File: src/rtl/counter_sched.sv
// counter_sched
//
// Purpose:
//   Sequences INC / LOAD commands from two requesters onto an external
//   4-bit counter datapath. Requesters are arbitrated round-robin, one command
//   is in flight at a time, and each command runs INIT/IDLE -> ISSUE ->
//   (SETTLE x SETTLE_CYC) -> CHECK. In CHECK the datapath output is compared
//   against a shadow copy of the expected count and a one-cycle response is
//   produced.
//
// Parameters:
//   SETTLE_CYC  idle cycles between issue and check (0..7)
//
// Ports:
//   clk                 sole clock, rising edge
//   rst                 synchronous active-low reset
//   req0_valid/op/data  requester 0 command (op 0=INC, 1=LOAD; data = LOAD value)
//   req0_ready          requester 0 command accepted when high with req0_valid
//   req1_*              same for requester 1
//   ctr_en              datapath increment enable
//   ctr_rst             datapath load strobe (active high)
//   ctr_ui              datapath load value
//   ctr_out             datapath result
//   rsp_valid           one-cycle response pulse
//   rsp_id              requester the response belongs to
//   rsp_data            sampled ctr_out
//   rsp_err             ctr_out differed from the shadow value
//   err_sticky          set by any rsp_err, cleared only by reset
//   done_cnt            completed command count (wraps)

module counter_sched #(
    parameter int unsigned SETTLE_CYC = 1
) (
    input  logic       clk,
    input  logic       rst,
    input  logic       req0_valid,
    input  logic       req0_op,
    input  logic [3:0] req0_data,
    output logic       req0_ready,
    input  logic       req1_valid,
    input  logic       req1_op,
    input  logic [3:0] req1_data,
    output logic       req1_ready,
    output logic       ctr_en,
    output logic       ctr_rst,
    output logic [3:0] ctr_ui,
    input  logic [3:0] ctr_out,
    output logic       rsp_valid,
    output logic       rsp_id,
    output logic [3:0] rsp_data,
    output logic       rsp_err,
    output logic       err_sticky,
    output logic [7:0] done_cnt
);

    typedef enum logic [2:0] {
        S_INIT,
        S_IDLE,
        S_ISSUE,
        S_SETTLE,
        S_CHECK
    } state_t;

    // Value the settle counter starts from; it counts down to zero while in
    // SETTLE, so a start of N-1 gives exactly N SETTLE cycles.
    localparam logic [3:0] SETTLE_LOAD = (SETTLE_CYC == 0) ? 4'd0 : 4'(SETTLE_CYC - 1);

    state_t     state;
    state_t     state_nxt;

    logic       last_grant;
    logic       cmd_op;
    logic       cmd_id;
    logic [3:0] cmd_data;
    logic [3:0] shadow;
    logic [3:0] settle_cnt;

    logic       rsp_id_q;
    logic [3:0] rsp_data_q;
    logic       rsp_err_q;

    logic       grant0;
    logic       grant1;
    logic       in_idle;
    logic       accept;
    logic       check_live;
    logic       mismatch;

    // Round-robin: on a tie the requester that did not win last time gets the
    // grant. Ready is suppressed while reset is asserted so nothing can be
    // accepted on a reset edge.
    always_comb begin
        grant0     = req0_valid && (!req1_valid || last_grant);
        grant1     = req1_valid && (!req0_valid || !last_grant);
        in_idle    = rst && (state == S_IDLE);
        req0_ready = in_idle && grant0;
        req1_ready = in_idle && grant1;
        accept     = (req0_valid && req0_ready) || (req1_valid && req1_ready);
    end

    // Next state and datapath controls. Reset overrides everything so the
    // datapath is held in its load-zero state for the whole reset window.
    always_comb begin
        state_nxt = state;
        ctr_en    = 1'b0;
        ctr_rst   = 1'b0;
        ctr_ui    = 4'h0;
        case (state)
            S_INIT: begin
                ctr_rst   = 1'b1;
                state_nxt = S_IDLE;
            end
            S_IDLE: begin
                if (accept) begin
                    state_nxt = S_ISSUE;
                end
            end
            S_ISSUE: begin
                if (cmd_op) begin
                    ctr_rst = 1'b1;
                    ctr_ui  = cmd_data;
                end else begin
                    ctr_en  = 1'b1;
                end
                state_nxt = (SETTLE_CYC == 0) ? S_CHECK : S_SETTLE;
            end
            S_SETTLE: begin
                if (settle_cnt == 4'd0) begin
                    state_nxt = S_CHECK;
                end
            end
            S_CHECK: begin
                state_nxt = S_IDLE;
            end
            default: begin
                state_nxt = S_INIT;
            end
        endcase
        if (!rst) begin
            ctr_en    = 1'b0;
            ctr_rst   = 1'b1;
            ctr_ui    = 4'h0;
            state_nxt = S_INIT;
        end
    end

    // The response is live during CHECK itself; outside CHECK the registered
    // copy of the last response is shown so the fields hold their values.
    always_comb begin
        check_live = rst && (state == S_CHECK);
        mismatch   = (ctr_out != shadow);
        rsp_valid  = check_live;
        rsp_id     = check_live ? cmd_id   : rsp_id_q;
        rsp_data   = check_live ? ctr_out  : rsp_data_q;
        rsp_err    = check_live ? mismatch : rsp_err_q;
    end

    // State register plus command latch, shadow count, settle timer and the
    // response/statistics registers. A reset mid-command simply discards the
    // latched command, so no response is produced for it.
    always_ff @(posedge clk) begin
        if (!rst) begin
            state      <= S_INIT;
            last_grant <= 1'b1;
            cmd_op     <= 1'b0;
            cmd_id     <= 1'b0;
            cmd_data   <= 4'h0;
            shadow     <= 4'h0;
            settle_cnt <= 4'd0;
            rsp_id_q   <= 1'b0;
            rsp_data_q <= 4'h0;
            rsp_err_q  <= 1'b0;
            err_sticky <= 1'b0;
            done_cnt   <= 8'd0;
        end else begin
            state <= state_nxt;
            case (state)
                S_INIT: begin
                    shadow <= 4'h0;
                end
                S_IDLE: begin
                    if (accept) begin
                        cmd_op     <= req1_ready ? req1_op   : req0_op;
                        cmd_data   <= req1_ready ? req1_data : req0_data;
                        cmd_id     <= req1_ready;
                        last_grant <= req1_ready;
                    end
                end
                S_ISSUE: begin
                    shadow     <= cmd_op ? cmd_data : shadow + 4'd1;
                    settle_cnt <= SETTLE_LOAD;
                end
                S_SETTLE: begin
                    if (settle_cnt != 4'd0) begin
                        settle_cnt <= settle_cnt - 4'd1;
                    end
                end
                S_CHECK: begin
                    rsp_id_q   <= cmd_id;
                    rsp_data_q <= ctr_out;
                    rsp_err_q  <= mismatch;
                    err_sticky <= err_sticky | mismatch;
                    done_cnt   <= done_cnt + 8'd1;
                end
                default: begin
                end
            endcase
        end
    end

endmodule
File: config.mk
export PLATFORM = asap7
export DESIGN_NAME = counter_sched
export DESIGN_NICKNAME = d
export VERILOG_FILES = /design/src/rtl/counter_sched.sv
export SDC_FILE = /design/constraint.sdc
export NUM_CORES = 1
export LEC_CHECK = 0
export CAP_MARGIN = 20
export CELL_PAD_IN_SITES_DETAIL_PLACEMENT = 2
export CELL_PAD_IN_SITES_GLOBAL_PLACEMENT = 2
export CORE_MARGIN = 1.2
export CORE_UTILIZATION = 39
export CORNER = BC
export DETAILED_ROUTE_END_ITERATION = 8
export DONT_BUFFER_PORTS = 1
export HOLD_SLACK_MARGIN = 3.0
export PLACE_DENSITY = 0.82
export SLEW_MARGIN = 20
export SYNTH_ARGS = -nofsm -noshare
export SYNTH_HDL_FRONTEND = slang
export SYNTH_SLANG_ARGS = --single-unit
File: constraint.sdc
# times in ps, capacitances in fF
create_clock -name clk -period 320 [get_ports clk]
set_input_delay 96 -clock clk [delete_from_list [all_inputs] [get_ports clk]]
set_output_delay 96 -clock clk [all_outputs]
set_load 2 [all_outputs]
File: asap7_excerpts/config.mk
# Some lines of asap7/config.mk
# The design's config.mk overrides what is set with ?=.
export DONT_USE_CELLS          = *x1p*_ASAP7* *xp*_ASAP7*
export DONT_USE_CELLS          += SDF* ICG*
export PLACE_DENSITY ?= 0.60
export MIN_ROUTING_LAYER       ?= M2
export MIN_CLK_ROUTING_LAYER   ?= M4
export MAX_ROUTING_LAYER       ?= M7
File: asap7_excerpts/tech.lef
# Some lines of asap7/lef/asap7_tech_1x_201209.lef
LAYER M2
  TYPE ROUTING ;
  DIRECTION HORIZONTAL ;
  WIDTH 0.018 ;
  PITCH 0.045 0.036 ;
END M2
LAYER M3
  TYPE ROUTING ;
  DIRECTION VERTICAL ;
  PITCH 0.036 ;
  WIDTH 0.018 ;
END M3
LAYER M4
  TYPE ROUTING ;
  DIRECTION HORIZONTAL ;
  PITCH 0.048 ;
  WIDTH 0.024 ;
END M4
LAYER M5
  TYPE ROUTING ;
  DIRECTION VERTICAL ;
  PITCH 0.048 ;
  WIDTH 0.024 ;
END M5
LAYER M6
  TYPE ROUTING ;
  DIRECTION HORIZONTAL ;
  PITCH 0.064 ;
  WIDTH 0.032 ;
END M6
LAYER M7
  TYPE ROUTING ;
  DIRECTION VERTICAL ;
  PITCH 0.064 ;
  WIDTH 0.032 ;
  TYPE ROUTING ;
  DIRECTION VERTICAL ;
END M7
# Some lines of asap7/lef/asap7sc7p5t_28_R_1x_220121a.lef
SITE asap7sc7p5t
  CLASS CORE ;
  SIZE 0.054 BY 0.270 ;
END asap7sc7p5t
File: asap7_excerpts/setRC.tcl
# Some lines of asap7/setRC.tcl
# kohm/um and fF/um, for estimates until the routed wires are extracted.
set_layer_rc -layer M2 -resistance 4.62311E-02 -capacitance 1.84542E-01
set_layer_rc -layer M3 -resistance 3.63251E-02 -capacitance 1.53955E-01
set_layer_rc -layer M4 -resistance 2.03083E-02 -capacitance 1.89434E-01
set_layer_rc -layer M5 -resistance 1.93005E-02 -capacitance 1.71593E-01
set_layer_rc -layer M6 -resistance 1.18619E-02 -capacitance 1.76146E-01
set_layer_rc -layer M7 -resistance 1.25311E-02 -capacitance 1.47030E-01
set_wire_rc -signal -resistance 3.23151E-02 -capacitance 1.73323E-01
set_wire_rc -clock -resistance 5.13971E-02 -capacitance 1.44549E-01
File: asap7_excerpts/cells.lib
/* Excerpt of the cell library that the flow read, with its values unchanged. Cells: for some kinds
   of gate, the type with the most instances after synthesis (run 1). It also covers part of the
   worst setup path after synthesis (run 1). Delay tables are given for some arcs of that path, cut
   to the rows and columns near its slews and loads. Where several tables fit an arc's edges, the
   slowest sets its delay; tables that set no delay on this path are left out. Units and nominal
   conditions, the same in each file, are given once. Everything else is left out. */
/* asap7/lib/NLDM/asap7sc7p5t_INVBUF_RVT_FF_nldm_220122.lib.gz */
library (asap7sc7p5t_INVBUF_RVT_FF_nldm_211120) {
  delay_model : table_lookup;
  capacitive_load_unit (1,ff);
  leakage_power_unit : "1pW";
  time_unit : "1ps";
  voltage_unit : "1V";
  input_threshold_pct_fall : 50;
  input_threshold_pct_rise : 50;
  nom_temperature : 0;
  nom_voltage : 0.77;
  output_threshold_pct_fall : 50;
  output_threshold_pct_rise : 50;
  slew_lower_threshold_pct_fall : 10;
  slew_lower_threshold_pct_rise : 10;
  slew_upper_threshold_pct_fall : 90;
  slew_upper_threshold_pct_rise : 90;
  operating_conditions (PVT_0P77V_0C) {
    process : 1;
    temperature : 0;
    voltage : 0.77;
  }
  lu_table_template (delay_template_7x7_x1) {
    variable_1 : input_net_transition;
    variable_2 : total_output_net_capacitance;
  }
  cell (BUFx2_ASAP7_75t_R) {
    area : 0.0729;
    pin (Y) {
      direction : output;
      function : "A";
      timing () {
        related_pin : "A";
        timing_sense : positive_unate;
        timing_type : combinational;
        cell_fall (delay_template_7x7_x1) {
          index_1 ("10, 20, 40, 80");
          index_2 ("5.76, 11.52");
          values ( \
            "21.0313, 27.9712", \
            "24.1683, 31.066", \
            "29.1814, 36.1697", \
            "36.0939, 43.2757" \
          );
        }
      }
    }
    pin (A) {
      direction : input;
      capacitance : 0.577042;
    }
  }
  cell (INVx1_ASAP7_75t_R) {
    area : 0.04374;
    leakage_power () {
      value : 32.6162;
    }
    pin (Y) {
      direction : output;
      function : "!A";
    }
    pin (A) {
      direction : input;
      capacitance : 0.683716;
    }
  }
}
/* asap7/lib/NLDM/asap7sc7p5t_OA_RVT_FF_nldm_211120.lib.gz */
library (asap7sc7p5t_OA_RVT_FF_nldm_211120) {
  lu_table_template (delay_template_7x7_x1) {
    variable_1 : input_net_transition;
    variable_2 : total_output_net_capacitance;
  }
  cell (OA211x2_ASAP7_75t_R) {
    area : 0.11664;
    leakage_power () {
      value : 109.87;
    }
    pin (Y) {
      direction : output;
      function : "(A1 * B * C) + (A2 * B * C)";
    }
    pin (A1) {
      direction : input;
      capacitance : 0.541166;
    }
    pin (A2) {
      direction : input;
      capacitance : 0.570419;
    }
    pin (B) {
      direction : input;
      capacitance : 0.437017;
    }
    pin (C) {
      direction : input;
      capacitance : 0.447261;
    }
  }
  cell (OA21x2_ASAP7_75t_R) {
    area : 0.10206;
    pin (Y) {
      direction : output;
      function : "(A1 * B) + (A2 * B)";
      timing () {
        related_pin : "B";
        timing_sense : positive_unate;
        timing_type : combinational;
        when : "(A1 * !A2)";
        cell_rise (delay_template_7x7_x1) {
          index_1 ("5, 10, 20, 40");
          index_2 ("1.44, 2.88");
          values ( \
            "16.2206, 18.7715", \
            "17.1387, 19.688", \
            "18.9316, 21.4773", \
            "21.713, 24.3251" \
          );
        }
      }
    }
    pin (A1) {
      direction : input;
      capacitance : 0.618357;
    }
    pin (A2) {
      direction : input;
      capacitance : 0.64849;
    }
    pin (B) {
      direction : input;
      capacitance : 0.636321;
    }
  }
}
/* asap7/lib/NLDM/asap7sc7p5t_SIMPLE_RVT_FF_nldm_211120.lib.gz */
library (asap7sc7p5t_SIMPLE_RVT_FF_nldm_250407) {
  lu_table_template (delay_template_7x7) {
    variable_1 : input_net_transition;
    variable_2 : total_output_net_capacitance;
  }
  cell (AND3x1_ASAP7_75t_R) {
    area : 0.08748;
    cell_leakage_power : 64.4823;
    leakage_power () {
      value : 64.4823;
    }
    pin (Y) {
      direction : output;
      function : "(A * B * C)";
    }
    pin (A) {
      direction : input;
      capacitance : 0.653322;
    }
    pin (B) {
      direction : input;
      capacitance : 0.612447;
    }
    pin (C) {
      direction : input;
      capacitance : 0.645417;
    }
  }
  cell (NAND2x1_ASAP7_75t_R) {
    area : 0.08748;
    cell_leakage_power : 73.0228;
    leakage_power () {
      value : 73.0228;
    }
    pin (Y) {
      direction : output;
      function : "(!A) + (!B)";
      timing () {
        related_pin : "B";
        timing_sense : negative_unate;
        timing_type : combinational;
        cell_rise (delay_template_7x7) {
          index_1 ("20, 40");
          index_2 ("0.72, 1.44");
          values ( \
            "10.0462, 12.84", \
            "13.3297, 16.99" \
          );
        }
      }
    }
    pin (A) {
      direction : input;
      capacitance : 1.07898;
    }
    pin (B) {
      direction : input;
      capacitance : 1.08055;
    }
  }
  cell (OR3x1_ASAP7_75t_R) {
    area : 0.08748;
    pin (Y) {
      direction : output;
      function : "(A) + (B) + (C)";
      timing () {
        related_pin : "B";
        timing_sense : positive_unate;
        timing_type : combinational;
        cell_fall (delay_template_7x7) {
          index_1 ("10, 20");
          index_2 ("2.88, 5.76");
          values ( \
            "27.0857, 34.4821", \
            "29.2927, 36.6892" \
          );
        }
      }
    }
    pin (A) {
      direction : input;
      capacitance : 0.653695;
    }
    pin (B) {
      direction : input;
      capacitance : 0.613187;
    }
    pin (C) {
      direction : input;
      capacitance : 0.646268;
    }
  }
}
/* asap7/lib/NLDM/asap7sc7p5t_SEQ_RVT_FF_nldm_220123.lib */
library (asap7sc7p5t_SEQ_RVT_FF_nldm_220123) {
  cell (DFFHQNx1_ASAP7_75t_R) {
    area : 0.2916;
    leakage_power () {
      value : 150.698;
    }
    pin (QN) {
      direction : output;
      function : "IQN";
    }
    pin (CLK) {
      direction : input;
      capacitance : 0.52201;
    }
    pin (D) {
      direction : input;
      capacitance : 0.62135;
    }
    ff (IQN,IQNN) {
      clocked_on : "CLK";
      next_state : "!D";
    }
  }
}
Cells and area after synthesis (run 1), for the excerpt's cell types:

Cells by type
* DFFHQNx1: number 33, area 9.623 um^2
* INVx1: number 28, area 1.225 um^2
* NAND2x1: number 17, area 1.487 um^2
* OA211x2: number 16, area 1.866 um^2
* AND3x1: number 15, area 1.312 um^2
* OR3x1: number 12, area 1.050 um^2
* OA21x2: number 10, area 1.021 um^2
* BUFx2: number 7, area 0.510 um^2
* other types (21): number 80, area 8.704 um^2
* total: number 218, area 26.798 um^2

Worst setup path after synthesis (run 1), arc by arc:

No wires, ideal clock.

* path type: input -> output
* arrival at the input port: 96.0 ps

Arc by arc
* BUFx12f: arc A to Y, edge in and out rise to rise, slew at the input 0.0 ps, fanout 10, load 9.15 fF, cell delay 11.3 ps, output arrival 107.3 ps
* INVx2: arc A to Y, edge in and out rise to fall, slew at the input 9.0 ps, fanout 6, load 4.24 fF, cell delay 9.0 ps, output arrival 116.4 ps
* OR3x1: arc B to Y, edge in and out fall to fall, slew at the input 12.2 ps, fanout 4, load 3.83 fF, cell delay 30.0 ps, output arrival 146.4 ps
* BUFx2: arc A to Y, edge in and out fall to fall, slew at the input 23.7 ps, fanout 10, load 7.80 fF, cell delay 27.6 ps, output arrival 173.9 ps
* NAND2x1: arc B to Y, edge in and out fall to rise, slew at the input 22.4 ps, fanout 1, load 0.64 fF, cell delay 10.1 ps, output arrival 184.0 ps
* OA21x2: arc B to Y, edge in and out rise to rise, slew at the input 12.5 ps, fanout 1, load 2.00 fF, cell delay 18.6 ps, output arrival 202.6 ps

* data arrival time: 202.6 ps
* required time: 224.0 ps
* setup slack: 21.4 ps

==> results.py, run 1 <==
metrics = {
    "outcome": {
        "status": "completed",
    },
    "routing": {
        "via_per_inst": 6.932,
        "drtPass1Iterations": 2,
        "vias": 1927,
        "drt_iter0_drc": 56,
        "wirelength_um": 562,
        "postRouteAntennaNets": 0,
        "wl_per_cell_um": 2.022,
        "drc_errors": 0,
    },
    "power": {
        "p_sw_share_pct": 24.53,
        "p_leak_nw": 17.95,
        "power_density_nw_per_um2": 11420,
        "p_switching_w": 0.00008020,
        "pwr-share-comb_pct": 12.5,
        "p_clk_share_pct": 37.3,
        "total_power_w": 0.0003269,
        "sequentialPowerShare_pct": 50.1,
        "ir_drop_mv": 2.186,
        "intPower_w": 0.0002467,
    },
    "synth": {
        "synth_nets": 236,
        "synth_flop_cell": "DFFHQNx1",
        "yosysMostFrequentCell": "DFFHQNx1",
        "syn_inst": 218,
        "avgSynthCellArea_um2": 0.1229,
        "async_reset_ff_share_pct": 0,
        "ys_warn_count": 1,
        "yosys.cell_types.count": 29,
        "synth.largest_area_cell": "DFFHQNx1",
        "netlist_top_cells_area": "DFFHQNx1, OA211x2, NAND2x1",
        "ys_ff_latch": 33,
        "synthTopCellsByCount": "DFFHQNx1, INVx1, NAND2x1, OA211x2, AND3x1",
        "synth_area_um2": 26.80,
        "yosysSeqAreaShare_pct": 35.91,
        "synth_top_area_share_pct": 35.91,
    },
    "die": {
        "dieArea_um2": 114.3,
        "io_pins": 42,
        "die_h_um": 10.69,
        "initial_core_util_pct": 40.31,
        "die_width_um": 10.69,
        "core_um2": 66.48,
        "rows": 30,
    },
    "worst_setup_path": {
        "crit_arrival_ps": 212,
        "cp_max_fo": 37,
        "crit_buf_inv": 1,
        "worstPathRequired_ps": 224,
        "end_kind": "primary output",
        "worst_path_largest_cell_delay_ps": 43,
        "cp_slowest_cell": "OR3x2",
        "cp-start-kind": "input port",
        "path_cells": "INVx2, OR3x2, NOR2x1, AO21x1",
        "crit_type": "in2out",
        "cp_top_family": "simple AND/OR/NAND/NOR gates",
    },
    "cts": {
        "htreeDepth": 2,
        "postCtsSetupRepairBufs": 0,
        "clk-insertion-delay-late_ps": 38,
        "cts_tree": "built",
        "numClockSinks": 33,
        "clk_path_buf_depth": 2,
        "cts_made_buffers": 5,
        "cts-root-buf": "BUFx2",
        "cts-hold-fix-buffers": 0,
        "cts.clk_slew.worst_paths_ps": 22,
    },
    "sta": {
        "drv_slew": 0,
        "max_clock_freq_ghz": 3.252,
        "rsz0062_at_grt": "no",
        "fin_setup_tns_ps": 0,
        "worst_slew_pin_slew_ps": 63.56,
        "min_period_over_period_pct": 96.11,
        "fin_crit_ps": 307.5,
        "skew_ps": 3.371,
        "relSlewSlack_pct": 80.14,
        "hold_viol": 0,
        "setup_viol": 0,
    },
    "grt": {
        "grt_pass1_wl_um": 906,
        "overflow": 0,
        "grt_util_all_layers_pct": 6.174,
        "grt_max_degree": 38,
        "grt_pass1_vias": 1931,
    },
    "finish": {
        "n_antenna_cell": 0,
        "drive_gt1_share_pct": 29.82,
        "final_area_um2": 28.64,
        "area_delta_synth_final_pct": 6.855,
        "nNetsFinal": 235,
    },
    "placement": {
        "dpl_cell_area_um2": 27.72,
        "dp_hpwl_um": 426.9,
        "io_buffers": 0,
        "gp_congestion": 0.5113,
    },
    "run": {
        "maxCapViolCount": 0,
    },
    "worst_hold_path": {
        "min-delay-path-class": "reg2reg",
    },
}
logic make-up after synthesis:
logic type      count (synthesis)  share of synthesized area [%]
buf+inv                        40                          8.868
xor+xnor                        7                          4.189
compound gates                 53                          21.87
simple gates                   85                          29.16
flops                          33                          35.91
worst paths after layout:
path	from	to	slack [ps]	cells past startpoint
max	rst	rsp_err	12	4
max reg2reg	state[2]	done_cnt[3]	132	4
min	settle_cnt[3]	settle_cnt[3]	46	2
min reg2reg	settle_cnt[3]	settle_cnt[3]	46	2
sequential cells by signal, indices dropped and copies added (netlist names), 3 cells and up:
| name | flops |
|---|---|
| settle_cnt | 4 |
| done_cnt | 8 |
| rsp_data_q | 4 |
| shadow | 4 |
| cmd_data | 4 |
| state | 3 |
cell type report:
cell class | instances | area (um^2)
clock buffer | 8 | 0.9040
fill | 417 | 37.85
inverter | 29 | 1.283
multi-input combinational | 145 | 14.81
sequential | 33 | 9.623
tap | 60 | 1.750
timing repair buffer | 3 | 0.2624
cells in the final DEF, fill, tap and decap left out, drive strengths merged:
cell type / instances
OR4: 3
XOR2: 4
XNOR2: 3
AND5: 1
AND3: 15
AND2: 12
DFFHQN: 33
NAND2: 18
OAI21: 7
OR2: 4
NOR2: 9
AOI21: 3
OA211: 16
BUF: 11
OA21: 10
OR5: 5
AO32: 7
AO21: 9
AOI221: 1
OR3: 13
INV: 29
AND4: 5
tightest hold or removal path: stages, from the launching register on:
cell,delay [ps]
DFFHQNx1,42
OR3x1,13
INVx1,5
power groups by stage:
stage	combinational (W)	clock (W)	sequential, W
6_report	0.0000410	0.000122	0.000164
5_1_grt	0.0000431	0.000128	0.000164
4_1_cts	0.0000412	0.000123	0.000164
3_5_place_dp	0.0000412	0	0.000170
3_3_place_gp	0.0000410	0	0.000170
2_1_floorplan	0.0000420	0	0.000170
what timing repair did:
| action | in CTS | in global routing |
|---|---|---|
| hold endpoints to repair | 0 | 0 |
| endpoints found under the setup margin | 0 | 1 |
| gates resized for setup | 0 | 1 |
layer usage:
layer	vias to the layer above	GRT usage [%]	wire [um]
M1	758	-	-
M2	1087	13.65	238
M3	66	12.23	261
M4	16	2.798	45
M5	0	1.303	16
M6	0	0	0
M7	-	0	0
metrics by stage:
step                hold slack [ps]  instances  util (%)  worst slack, ps
finish                        45.67        278     43.07            12.46
global route                  49.34        278     43.07            14.37
CTS                           46.26        278     43.05            14.64
detailed placement            45.21        270     41.69            14.69
global placement              46.42        270     41.69            18.58
floorplan                     42.49        218         -            21.40
Power figures use the tool's default switching activity.
==> run 2, diff against run 1 <==
--- a/config.mk
+++ b/config.mk
@@ -13,6 +13,7 @@
 export CORNER = BC
 export DETAILED_ROUTE_END_ITERATION = 8
 export DONT_BUFFER_PORTS = 1
+export GPL_TIMING_DRIVEN = 0
 export HOLD_SLACK_MARGIN = 3.0
 export PLACE_DENSITY = 0.82
 export SLEW_MARGIN = 20
==> constraint.sdc (replaced) <==
# times in ps, capacitances in fF
create_clock -name clk -period 320 [get_ports clk]
set_input_delay 48 -clock clk [delete_from_list [all_inputs] [get_ports clk]]
set_output_delay 48 -clock clk [all_outputs]
set_load 2 [all_outputs]
==> run 2 against run 1 <==
  * Utilization rose by 1.2 points
  * Register-to-register slack better by 9 ps
  * First-iteration DRC count shrank 8.9%
  * Die area is the same
  * Worst setup slack better by 55 ps
  * Maximum frequency increased by 22%
  * Sequential share of layout area shrank 0.93 points
  * Clock power barely moved
  * Clock skew is 0.16 ps lower
  * Global-route usage grew 0.26 points
  * Via count increased by 1.2%
  * Cell count up 2.9%
  * Critical path type is now reg2out
  * Critical endpoint is now rsp_data[1]
==> results.py, run 2 (synthesized netlist as in run 1, its figures left out) <==
metrics = {
    "finish": {
        "n_antenna_cell": 0,
        "layout_commonest_cell": "DFFHQNx1",
        "n_fill_cell": 429,
        "largest_reg_flops": 8,
        "nNetsFinal": 243,
        "drive_gt1_share_pct": 31.86,
        "top_register": "done_cnt",
        "area_delta_synth_final_pct": 9.902,
        "finish.utilization_pct": 44.30,
        "mostFrequentLayoutCells": "DFFHQNx1, INVx1, NAND2x1",
    },
    "sta": {
        "worst_slew_pin_slew_ps": 49.08,
        "drv_slew": 0,
        "relSlewSlack_pct": 84.66,
        "hold_viol": 0,
        "fin_crit_ps": 252.6,
        "fin_setup_tns_ps": 0,
        "setup_viol": 0,
        "max_clock_freq_ghz": 3.959,
        "rsz0062_at_grt": "no",
        "min_period_over_period_pct": 78.94,
        "skew_ps": 3.215,
    },
    "cts": {
        "cts-root-buf": "BUFx2",
        "numClockSinks": 33,
        "cts_tree": "built",
        "cts_made_buffers": 5,
        "cts_resized": 0,
        "htreeDepth": 2,
        "cts.clk_slew.worst_paths_ps": 24,
        "cts-hold-fix-buffers": 0,
        "clk-insertion-delay-late_ps": 38,
        "postCtsSetupRepairBufs": 0,
        "clk_path_buf_depth": 2,
    },
    "routing": {
        "wl_per_cell_um": 2.049,
        "drc_errors": 0,
        "via_per_inst": 6.822,
        "wirelength_um": 586,
        "m2Wirelength_um": 248,
        "vias": 1951,
        "drt_iter0_drc": 51,
        "postRouteAntennaNets": 0,
        "drtPass1Iterations": 2,
        "m3_length_um": 270,
        "routed-wl-m4_um": 51,
    },
    "run": {
        "maxCapViolCount": 0,
    },
    "worst_hold_path": {
        "min-delay-path-class": "in2reg",
    },
    "worst_setup_path": {
        "cp-start-kind": "flip-flop",
        "worstPathRequired_ps": 272,
        "crit_arrival_ps": 205,
        "cp_max_fo": 10,
        "end_kind": "primary output",
        "crit_type": "reg2out",
    },
    "die": {
        "dieArea_um2": 114.3,
        "die_width_um": 10.69,
        "die_h_um": 10.69,
        "io_pins": 42,
        "initial_core_util_pct": 40.31,
        "rows": 30,
        "core_um2": 66.48,
    },
    "outcome": {
        "status": "completed",
    },
    "grt": {
        "grt_pass1_wl_um": 938,
        "grt_util_all_layers_pct": 6.438,
        "grt_pass1_vias": 1962,
        "grt_max_degree": 11,
        "overflow": 0,
    },
    "power": {
        "ir_drop_mv": 2.334,
        "power_density_nw_per_um2": 11340,
        "p_leak_nw": 18.77,
    },
    "placement": {
        "dp_hpwl_um": 460.2,
        "io_buffers": 0,
        "gp_congestion": 0.5167,
    },
}
## run 2: cell types whose count changed in the layout (fill, tap and decap cells not counted), sizes merged
cell  change
BUF       +8
## run 2: worst paths after layout
| path | startpoint | endpoint | slack (ps) | cells past startpoint |
|---|---|---|---|---|
| worst max register to register | state[2] | cmd_data[2] | 141 | 4 |
| worst max-delay path | state[1] | rsp_data[1] | 67 | 5 |
| worst min register to register | settle_cnt[3] | settle_cnt[3] | 45 | 2 |
| worst min-delay path | ctr_out[0] | rsp_data_q[0] | 16 | 1 |
## run 2: final cells by class
class	instances	area [um^2]	area share (%)
multi-input combinational	145	14.80	50.25
sequential	33	9.623	32.67
tap	60	1.750	5.941
inverter	29	1.283	4.356
buffer	11	1.094	3.713
clock buffer	8	0.9040	3.069
## run 2: critical path: stages (launching register included)
cell and delay, ps:
DFFHQNx1 48, NAND2x1 20, OR3x1 35, BUFx2 30
NAND2x1 11, OA21x2 19
## run 2: per-stage QoR
stage | hold slack [ps] | cells | area, um^2 | setup WS [ps] | total power (W)
global route | 13.62 | 286 | 29.45 | 58.26 | 0.0003429
global placement | 44.74 | 278 | 28.55 | 103.7 | 0.0002173
CTS | 15.66 | 286 | 29.45 | 66.29 | 0.0003348
detailed placement | 45.29 | 278 | 28.55 | 103.9 | 0.0002178
finish | 16.40 | 286 | 29.45 | 67.40 | 0.0003339
floorplan | 42.49 | 218 | 26.80 | 117.4 | 0.0002122
## run 2: layer usage
layer / vias up / share of wire [%] / GRT usage [%]
M7: - / 0 / 0
M6: 0 / 0 / 0
M5: 0 / 2.7 / 1.638
M4: 18 / 8.7 / 3.049
M3: 75 / 46 / 12.72
M2: 1084 / 42 / 13.90
M1: 774 / - / -
## run 2: report_power, final
group          switching (W)  leakage [nW]  internal [W]
clock network      0.0000556         0.718     0.0000670
registers         0.00000388          5.38      0.000160
logic              0.0000254          12.7     0.0000217
==> run 3, diff against run 2 <==
--- a/config.mk
+++ b/config.mk
@@ -9,13 +9,13 @@
 export CELL_PAD_IN_SITES_DETAIL_PLACEMENT = 2
 export CELL_PAD_IN_SITES_GLOBAL_PLACEMENT = 2
 export CORE_MARGIN = 1.2
-export CORE_UTILIZATION = 39
+export CORE_UTILIZATION = 35
 export CORNER = BC
 export DETAILED_ROUTE_END_ITERATION = 8
 export DONT_BUFFER_PORTS = 1
 export GPL_TIMING_DRIVEN = 0
 export HOLD_SLACK_MARGIN = 3.0
-export PLACE_DENSITY = 0.82
+export PLACE_DENSITY = 0.78
 export SLEW_MARGIN = 20
 export SYNTH_ARGS = -nofsm -noshare
 export SYNTH_HDL_FRONTEND = slang
==> constraint.sdc (replaced) <==
# times in ps, capacitances in fF
create_clock -name clk -period 200 [get_ports clk]
set_input_delay 30 -clock clk [delete_from_list [all_inputs] [get_ports clk]]
set_output_delay 30 -clock clk [all_outputs]
set_load 2 [all_outputs]
==> run 3 against run 2 <==
  * The run now ends with setup timing unresolved
  * Cell count is 6.3% higher
  * Utilization is 0.72 points lower
  * Clock-buffer cell count stayed put
  * Total power is 64% higher
  * Sequential power is 60% higher
  * Die area is 8.8% higher
  * Critical endpoint is now req0_ready
  * Global-route usage is 0.22 points higher
  * Flip-flop and latch count stayed put
  * Worst setup slack worse by 73 ps
  * Register-to-register slack worse by 130 ps
  * Sequential share of layout area is 2.2 points lower
==> results.py, run 3 (synthesized netlist as in run 1, its figures left out) <==
metrics = {
    "finish": {
        "final_area_um2": 31.71,
        "n_antenna_cell": 0,
        "largest_reg_flops": 8,
        "finish.utilization_pct": 43.58,
        "drive_gt1_share_pct": 42.98,
        "n_fill_cell": 482,
        "mostFrequentLayoutCells": "DFFHQNx1, INVx1, OA211x2",
        "layout_commonest_cell": "DFFHQNx1",
        "area_delta_synth_final_pct": 18.34,
        "nNetsFinal": 259,
        "top_register": "done_cnt",
    },
    "sta": {
        "worst_slew_pin_slew_ps": 43.23,
        "worst_slack_ps": -5.636,
        "fin_crit_ps": 205.6,
        "fin_setup_tns_ps": -33.00,
        "min_period_over_period_pct": 102.8,
        "skew_ps": 3.060,
        "rsz0062_at_grt": "yes",
        "max_clock_freq_ghz": 4.863,
        "drv_slew": 0,
        "setup_viol": 11,
        "relSlewSlack_pct": 86.49,
        "hold_viol": 0,
    },
    "worst_hold_path": {
        "hold-path-cell-count": 2,
        "min-delay-path-class": "in2reg",
    },
    "cts": {
        "cts-root-buf": "BUFx2",
        "clk-insertion-delay-late_ps": 38,
        "cts.clk_slew.worst_paths_ps": 25,
        "cts_made_buffers": 5,
        "cts_tree": "built",
        "numClockSinks": 33,
        "htreeDepth": 2,
        "clk_path_buf_depth": 2,
    },
    "worst_setup_path": {
        "cp_max_fo": 2,
        "end_kind": "primary output",
        "crit_arrival_ps": 176,
        "crit_type": "reg2out",
        "rr_worst_depth": 7,
        "worstPathRequired_ps": 170,
        "cp-start-kind": "flip-flop",
    },
    "die": {
        "rows": 31,
        "core_um2": 72.77,
        "io_pins": 42,
        "die_h_um": 11.15,
        "dieArea_um2": 124.3,
        "die_width_um": 11.15,
        "initial_core_util_pct": 36.83,
    },
    "power": {
        "power_density_nw_per_um2": 17250,
        "p_leak_nw": 21.51,
        "ir_drop_mv": 3.079,
    },
    "routing": {
        "drtPass1Iterations": 4,
        "drc_errors": 0,
        "vias": 1997,
        "m2Wirelength_um": 276,
        "routed-wl-m4_um": 49,
        "wl_per_cell_um": 2.141,
        "drt_iter0_drc": 34,
        "m3_length_um": 308,
        "wirelength_um": 651,
        "postRouteAntennaNets": 0,
        "via_per_inst": 6.569,
    },
    "placement": {
        "gp_congestion": 0.5081,
        "pre_cts_slack_ps": 9.591,
        "dpl_cell_area_um2": 28.61,
        "io_buffers": 0,
        "dp_hpwl_um": 467.1,
    },
    "grt": {
        "overflow": 0,
        "grt_pass1_wl_mm": 1.033,
        "grt_util_all_layers_pct": 6.655,
        "grt_max_degree": 11,
        "grt_pass1_vias": 2087,
    },
    "outcome": {
        "status": "finished, violations left",
        "violations": "setup timing",
    },
    "run": {
        "maxCapViolCount": 0,
    },
}
[run 3: cell count changes in the layout (fill, tap and decap cells not counted), moves of 3 or more]
cell / change
BUFx3: +12
NAND2x1: -4
NAND2x2: +4
AND3x1: -3
DFFHQNx1: -3
DFFHQNx2: +3
[run 3: critical path: stages, from the launching register on]
cell and delay, ps:
DFFHQNx1 48, BUFx3 20, BUFx6f 13, NAND2x2 5
OR5x2 41, INVx2 9
[run 3: power by group]
group	total, W	internal (W)	switching [W]	leakage [nW]
sequential	0.000263	0.000257	0.00000595	5.51
combinational	0.0000879	0.0000428	0.0000451	15.3
clock	0.000196	0.000107	0.0000890	0.718
[run 3: final cells by class]
cell class | count | area, um^2 | area share, %
multi-input combinational | 145 | 15.43 | 48.64
sequential | 33 | 9.667 | 30.48
buffer | 11 | 1.196 | 3.770
timing repair buffer | 16 | 1.385 | 4.368
clock buffer | 8 | 0.9040 | 2.851
inverter | 29 | 1.327 | 4.184
tap | 62 | 1.808 | 5.701
[run 3: repair_timing]
item / 4_1_cts / 5_1_grt
pin swaps: 4 / 4
hold buffers: 4 / 0
gates cloned: 1 / 0
endpoints found under the setup margin: 14 / 14
resized for setup: 17 / 5
hold endpoints to repair: 4 / 0
setup buffers: 11 / 0
[run 3: final timing paths]
check,slack [ps],to,start
setup / recovery,-6,req0_ready,state[1]
hold / removal,9,rsp_data_q[0],ctr_out[0]
setup reg to reg,9,cmd_op,state[1]
hold reg to reg,46,shadow[1],cmd_op
[run 3: layer usage]
| metal | up-vias | global-route usage, % | share of wire (%) |
|---|---|---|---|
| M7 | - | 0 | 0 |
| M6 | 0 | 0 | 0 |
| M5 | 0 | 1.682 | 2.6 |
| M4 | 15 | 3.021 | 7.5 |
| M3 | 68 | 13.27 | 47 |
| M2 | 1108 | 14.29 | 42 |
| M1 | 806 | - | - |
[run 3: per-stage QoR]
stage               cells  hold slack [ps]  total power (W)
floorplan             218            41.08        0.0003394
CTS                   304            9.080        0.0005490
detailed placement    280            41.47        0.0003485
global route          304            7.157        0.0005625
finish                304            9.291        0.0005470
global placement      280            41.36        0.0003479
